==> src/rtl/demux_pkg.sv <==
// demux_pkg: shared state encoding and channel indices for the 1:4 stream demux and 4:1 mux
package demux_pkg;

    localparam logic ST_EMPTY = 1'b0;
    localparam logic ST_FULL  = 1'b1;

    localparam logic [1:0] CH_A = 2'd0;
    localparam logic [1:0] CH_B = 2'd1;
    localparam logic [1:0] CH_C = 2'd2;
    localparam logic [1:0] CH_D = 2'd3;

    function automatic logic [3:0] ch_onehot(input logic [1:0] sel);
        return 4'b0001 << sel;
    endfunction

endpackage

==> src/rtl/sat_wrap_counter.sv <==
// sat_wrap_counter: CW-bit enable counter that wraps to zero, async active-high reset
module sat_wrap_counter #(
    parameter int CW = 8
) (
    input  logic          clk,
    input  logic          rst,
    input  logic          en,
    output logic [CW-1:0] q
);

    // count one per enabled cycle, natural modulo-2^CW wrap
    always_ff @(posedge clk or posedge rst)
        if (rst)
            q <= '0;
        else if (en)
            q <= q + 1'b1;

endmodule

==> src/rtl/demux4_stream.sv <==
// demux4_stream: one-slot registered 1:4 stream demux with per-channel delivery counters
module demux4_stream
    import demux_pkg::*;
#(
    parameter int W  = 8,
    parameter int CW = 8
) (
    input  logic          clk,
    input  logic          rst,
    input  logic          in_valid,
    output logic          in_ready,
    input  logic [W-1:0]  in_data,
    input  logic          s1,
    input  logic          s0,
    output logic          a_valid,
    output logic          b_valid,
    output logic          c_valid,
    output logic          d_valid,
    input  logic          a_ready,
    input  logic          b_ready,
    input  logic          c_ready,
    input  logic          d_ready,
    output logic [W-1:0]  a_data,
    output logic [W-1:0]  b_data,
    output logic [W-1:0]  c_data,
    output logic [W-1:0]  d_data,
    output logic [CW-1:0] cnt_a,
    output logic [CW-1:0] cnt_b,
    output logic [CW-1:0] cnt_c,
    output logic [CW-1:0] cnt_d
);

    logic         st;
    logic [W-1:0] slot_data;
    logic [1:0]   slot_sel;
    logic [3:0]   rdy;
    logic [3:0]   vld;
    logic         drain;
    logic         accept;

    // drain needs a full slot and the addressed consumer; ready on other channels is ignored
    always_comb begin
        rdy      = {d_ready, c_ready, b_ready, a_ready};
        vld      = (st == ST_FULL) ? ch_onehot(slot_sel) : 4'b0000;
        drain    = (st == ST_FULL) & rdy[slot_sel];
        in_ready = (st == ST_EMPTY) | rdy[slot_sel];
        accept   = in_valid & in_ready;
    end

    // channel outputs decode from registered state only; idle channels read zero
    always_comb begin
        {d_valid, c_valid, b_valid, a_valid} = vld;
        a_data = vld[CH_A] ? slot_data : '0;
        b_data = vld[CH_B] ? slot_data : '0;
        c_data = vld[CH_C] ? slot_data : '0;
        d_data = vld[CH_D] ? slot_data : '0;
    end

    // slot fills on accept (overwriting in the drain cycle), empties on a lone drain, else holds
    always_ff @(posedge clk or posedge rst)
        if (rst) begin
            st        <= ST_EMPTY;
            slot_data <= '0;
            slot_sel  <= CH_A;
        end else if (accept) begin
            st        <= ST_FULL;
            slot_data <= in_data;
            slot_sel  <= {s1, s0};
        end else if (drain) begin
            st        <= ST_EMPTY;
        end

    sat_wrap_counter #(.CW(CW)) u_cnt_a (
        .clk (clk),
        .rst (rst),
        .en  (drain & (slot_sel == CH_A)),
        .q   (cnt_a)
    );

    sat_wrap_counter #(.CW(CW)) u_cnt_b (
        .clk (clk),
        .rst (rst),
        .en  (drain & (slot_sel == CH_B)),
        .q   (cnt_b)
    );

    sat_wrap_counter #(.CW(CW)) u_cnt_c (
        .clk (clk),
        .rst (rst),
        .en  (drain & (slot_sel == CH_C)),
        .q   (cnt_c)
    );

    sat_wrap_counter #(.CW(CW)) u_cnt_d (
        .clk (clk),
        .rst (rst),
        .en  (drain & (slot_sel == CH_D)),
        .q   (cnt_d)
    );

endmodule
==> config.mk <==
export PLATFORM = asap7
export DESIGN_NAME = demux4_stream
export DESIGN_NICKNAME = d
export VERILOG_FILES = /design/src/rtl/demux_pkg.sv /design/src/rtl/sat_wrap_counter.sv /design/src/rtl/demux4_stream.sv
export SDC_FILE = /design/constraint.sdc
export NUM_CORES = 1
export LEC_CHECK = 0
export ABC_AREA = 1
export BUFFER_PORTS_ARGS = -buffer_cell BUFx2_ASAP7_75t_R
export CAP_MARGIN = 20
export CORE_AREA = 1 1 9.6 9.8
export CORNER = TC
export DETAILED_ROUTE_END_ITERATION = 8
export DIE_AREA = 0 0 10.6 10.8
export PLACE_DENSITY_LB_ADDON = 0.3
export SYNTH_ARGS = -nofsm -noshare
export SYNTH_HDL_FRONTEND = slang
export SYNTH_SLANG_ARGS = --single-unit
==> constraint.sdc <==
# times in ps, capacitances in fF
create_clock -name clk -period 700 [get_ports clk]
set_input_delay 140 -clock clk [delete_from_list [all_inputs] [get_ports clk]]
set_output_delay 140 -clock clk [all_outputs]
set_load 1 [all_outputs]
# After elaboration in Yosys (flattened, before gate mapping)
# Cells that the tools add are included.
dict set report word_totals {
  memories 0
  rom_bits 0
  latchBits 0
  register_bits 43
  ramBits 0
  word_cells 35
  inputBits 17
}
dict set report op_classes {
  n_bitwise 8
  addsub 4
  multipliers 0
  shifts 1
  n_eq_ne 3
  order_cmp 1
  n_mux 9
  reduce_logical 2
  div_mod_pow 0
}
# op count
set ops {}
lappend ops {{$add 8x1->8 const B} 4}
lappend ops {{$mux 8} 4}
lappend ops {{$and 1x1->1} 6}
lappend ops {{$eq 2x2->1 const B} 2}
lappend ops {{$mux 4} 1}
lappend ops {{$shl 1x2->4 const A} 1}
lappend ops {{$lt 2x3->1 const B} 1}
lappend ops {{$mux 1} 3}
lappend ops {{$bmux 1 s2} 1}
lappend ops {{$eq 2x1->1 const B} 1}
lappend ops {{$logic_not 2->1} 1}
lappend ops {{$reduce_bool 2->1} 1}
lappend ops {{$not 1->1} 1}
lappend ops {{$or 1x1->1} 1}

# Depth between registers and ports, before layout
dict set report logic_depth {
  word_depth 5
  mapped_depth 8
  ltp_nobuf 7
}

# Cells and area by module
# From an unflattened synthesis, not the netlist that was laid out.
dict set report hier_totals {
  hier_cells 290
  area_unflattened_um2 39.847
}
# mod cells_each instances seq_area_each_um2 area_each_um2
set by_module_without_submodules {}
lappend by_module_without_submodules {sat_wrap_counter 44 4 3.033 6.721}
lappend by_module_without_submodules {demux4_stream 114 1 4.170 12.962}

# Worst setup path after synthesis
# OpenSTA, ideal clock, no wires.
dict set report synth_path {
  path_kind {input -> output}
  from {input port b_ready}
  to {output port in_ready}
  stages 5
  path_slack_ps 300.9
  required_ps 560.0
  t_arrival_ps 259.1
  path_buffers 1
  cell_sequence {NAND2x1 > AOI21x1 > NOR3x1 > BUFx6f > INVx1}
}
dict set report synth_between {
  elab_chain_len 3
}
# item line_no
set synth_rtl {}
lappend synth_rtl {{start, declared} demux4_stream.sv:20} ;# input logic b_ready,
lappend synth_rtl {{$bmux 1 s2} demux4_stream.sv:46} ;# in_ready = (st == ST_EMPTY) | rdy[slot_sel];
lappend synth_rtl {{$mux 1 (implied by the code)} demux4_stream.sv:46}
lappend synth_rtl {{$or 1x1->1} demux4_stream.sv:46}
lappend synth_rtl {{end, declared} demux4_stream.sv:11} ;# output logic in_ready,
# Every way passes these cells. The select of a mux whose other input is x is not followed.

# Worst setup path in the final report
dict set report layout_path {
  from {register slot_sel[0]}
  to {output port in_ready}
}
dict set report layout_between {
  elab_chain_len 3
}
# item line_no
set layout_rtl {}
lappend layout_rtl {{start, declared} demux4_stream.sv:35} ;# logic [1:0] slot_sel;
lappend layout_rtl {{start signal, assigned} demux4_stream.sv:68} ;# slot_sel <= {s1, s0};
lappend layout_rtl {{$bmux 1 s2} demux4_stream.sv:46}
lappend layout_rtl {{$mux 1 (implied by the code)} demux4_stream.sv:46}
lappend layout_rtl {{$or 1x1->1} demux4_stream.sv:46}
# Every way passes these cells. The select of a mux whose other input is x is not followed.

==> flow_metrics.tcl <==
set metrics [dict create \
    switchingPower_mw 0.2023 \
    ys_ff_latch 43 \
    tightestPinTransition_ps 165.1 \
    fin_crit_ps 481.1 \
    drt-initial-drc-count 64 \
    grt_start_max_net_pins 44 \
    post-dp-hpwl_um 579.5 \
    num_rows 32 \
    avgSynthCellArea_um2 0.1352 \
    dieArea_um2 114.5 \
    die_w_um 10.60 \
    grt_pass1_wl_um 1198 \
    critPathCaptureType "output pin" \
    syn_to_final_growth_pct 21.88 \
    maxCapViolations 0 \
    powerDensity_mw_per_mm2 8720 \
    clockBufferDepth 2 \
    synth_top_area_share_pct 39.02 \
    seqCellArea_um2 16.30 \
    use_m3_pct 16.29 \
    cts_setup_buffers 0 \
    clockPowerShare_pct 7.2 \
    drv_slew 0 \
    drt_pass1_iterations 3 \
    core_area_um2 73.72 \
    whs_ps 62.13 \
    clkSlewWorstSetupHoldPaths_ps 38 \
    synth_area_leaders "DFFASRHQNx1, NAND2x1, OAI21x1" \
    placed_area_um2 50.40 \
    whs_path_depth 1 \
    vias 2830 \
    grt_pass1_vias 2752 \
    wl_per_cell_um 1.439 \
    fin_tns_setup_ps 0 \
    p_seq_share_pct 34.2 \
    cts_buffers 5 \
    slew_headroom_pct 48.39 \
    m2_usage_pct 16.37 \
    port_buffers 85 \
    synth_most_common_cell "NAND2x1" \
    final_area_um2 50.91 \
    combPwrFrac_pct 58.7 \
    grt.m4_usage_pct 3.565 \
    cts_hold_buffers 0 \
    peakVddDrop_mv 2.166 \
    timing.fmax_mhz 2079 \
    busiest_layer "M2" \
    leakage_nw 38.01 \
    finalCritPeriodShare_pct 68.73 \
    status "complete, no violations" \
    hold_class "reg2reg" \
    worstPathArrival_ps 341 \
    finalSetupViolations 0 \
    tritoncts "built" \
    cts_root_buffer "BUFx2" \
    power.internal_mw 0.2416 \
    clock-sinks 43 \
    drc 0 \
    crit_required_ps 560 \
    start_util_pct 56.67 \
    ioPinCount 86 \
    syn_inst 309 \
    syn-cell-area_um2 41.77 \
    rr_worst_depth 7 \
    nFillCells 424 \
    swShare_pct 45.56 \
    rsz0062_at_grt "false" \
    diodes 0 \
    synthDistinctLibCells 25 \
    criticalPathCategory "reg2out" \
    drive_gt1_share_pct 38.80 \
    yosysSeqAreaShare_pct 39.02 \
    yosys-top-cells-count "NAND2x1, INVx1, DFFASRHQNx1" \
    fp.dieH_um 10.80 \
    ys_warn_count 1 \
    synthFlopType "DFFASRHQNx1" \
    gp_congestion 0.5053 \
    nNetsFinal 450 \
    cts_resized 0 \
    grt-ovfl-total 0 \
    ant_nets 0 \
    clkLatencyLatePin_ps 54 \
    final_hold_viol_count 0 \
    async_flop_share_pct 100.0 \
    start_kind "flip-flop" \
    drt_wl_total_um 715 \
    multiInputGateArea_um2 21.80 \
    htree_levels 2 \
    fin_worst_skew_ps 4.877 \
    via_per_inst 5.694 \
    synth_area_leader_cell "DFFASRHQNx1" \
    grt_usage_pct 8.112 \
    cp_max_fo 11 \
]
==> metal layers <==
metal	share of wire [%]	routed length, µm
M5	6.4	46
M6	0	0
M7	0	0
M4	9.8	70
M2	35	248
M3	49	349
==> registers in the layout, indices dropped and copies added (netlist names) <==
register,count
u_cnt_b.q,8
slot_sel,2
u_cnt_c.q,8
u_cnt_d.q,8
slot_data,8
u_cnt_a.q,8
st,1
==> layout by cell type (no fill, tap or decap) <==
cell          n
XOR2x1        4
NAND2x1      48
NOR2x1       26
NAND3x1       4
DFFASRHQNx1  43
NAND2x2      11
XNOR2x2       4
INVx4         1
AOI21x1      11
AND3x1        4
INVx3         1
BUFx2        91
NOR3x1        1
INVx2         3
OAI21x1      34
AO21x1        1
NOR2x2        3
XOR2x2        8
AND2x2       40
INVx1        46
OR2x2         1
AND2x4        4
TIEHIx1      43
BUFx3         1
==> final timing paths <==
path / from / end / slack [ps]
max: slot_sel[0] / in_ready / 219
min: u_cnt_d.q[2] / u_cnt_d.q[2] / 62
max reg2reg: slot_sel[0] / u_cnt_a.q[3] / 346
min reg2reg: u_cnt_d.q[2] / u_cnt_d.q[2] / 62
max in group asynchronous: rst / u_cnt_b.q[7] / 543
min in group asynchronous: rst / u_cnt_d.q[5] / 121
==> area by class of cell <==
type / instances / share of cell area, %
flip-flops and latches: 43 / 32.02
repair buffers: 86 / 12.34
tie cells: 43 / 3.694
well taps: 64 / 3.666
clock buffers: 6 / 0.8591
inverters: 50 / 4.467
multi-input cells: 204 / 42.81
clock inverters: 1 / 0.1432
==> worst max-delay path: stages, from the launching register on <==
cell and delay [ps]:
DFFASRHQNx1 91, INVx4 24, NAND2x1 13, AOI21x1 40
NOR3x1 71, INVx1 21, BUFx2 23
==> kinds of logic after synthesis <==
logic type,after synthesis,synth area share [%]
xor gates and xnor gates,16,6.283
buffers and inverters,61,8.691
and+or+nand+nor,142,33.12
DFF,43,39.02
other,1,0.1047
AOI/OAI and AO/OA,46,12.77
==> power groups by stage <==
stage	Combinational, mW	Sequential (mW)	Clock [mW]
after global placement	0.259	0.154	0
after detailed placement	0.262	0.155	0
after global routing	0.275	0.154	0.0343
after CTS	0.263	0.152	0.0327
final	0.260	0.152	0.0318
after floorplan	0.215	0.151	0
==> metrics by stage <==
| stage | instances | utilization (%) | total power, mW | worst slack (ps) |
|---|---|---|---|---|
| floorplan | 351 | - | 0.3653 | 300.9 |
| global route | 497 | 69.07 | 0.4636 | 203.6 |
| global placement | 490 | 68.37 | 0.4130 | 237.1 |
| finish | 497 | 69.07 | 0.4440 | 218.9 |
| detailed placement | 490 | 68.37 | 0.4171 | 236.0 |
| CTS | 497 | 69.07 | 0.4478 | 218.0 |
No activity file was read; power rests on OpenSTA's default activity.
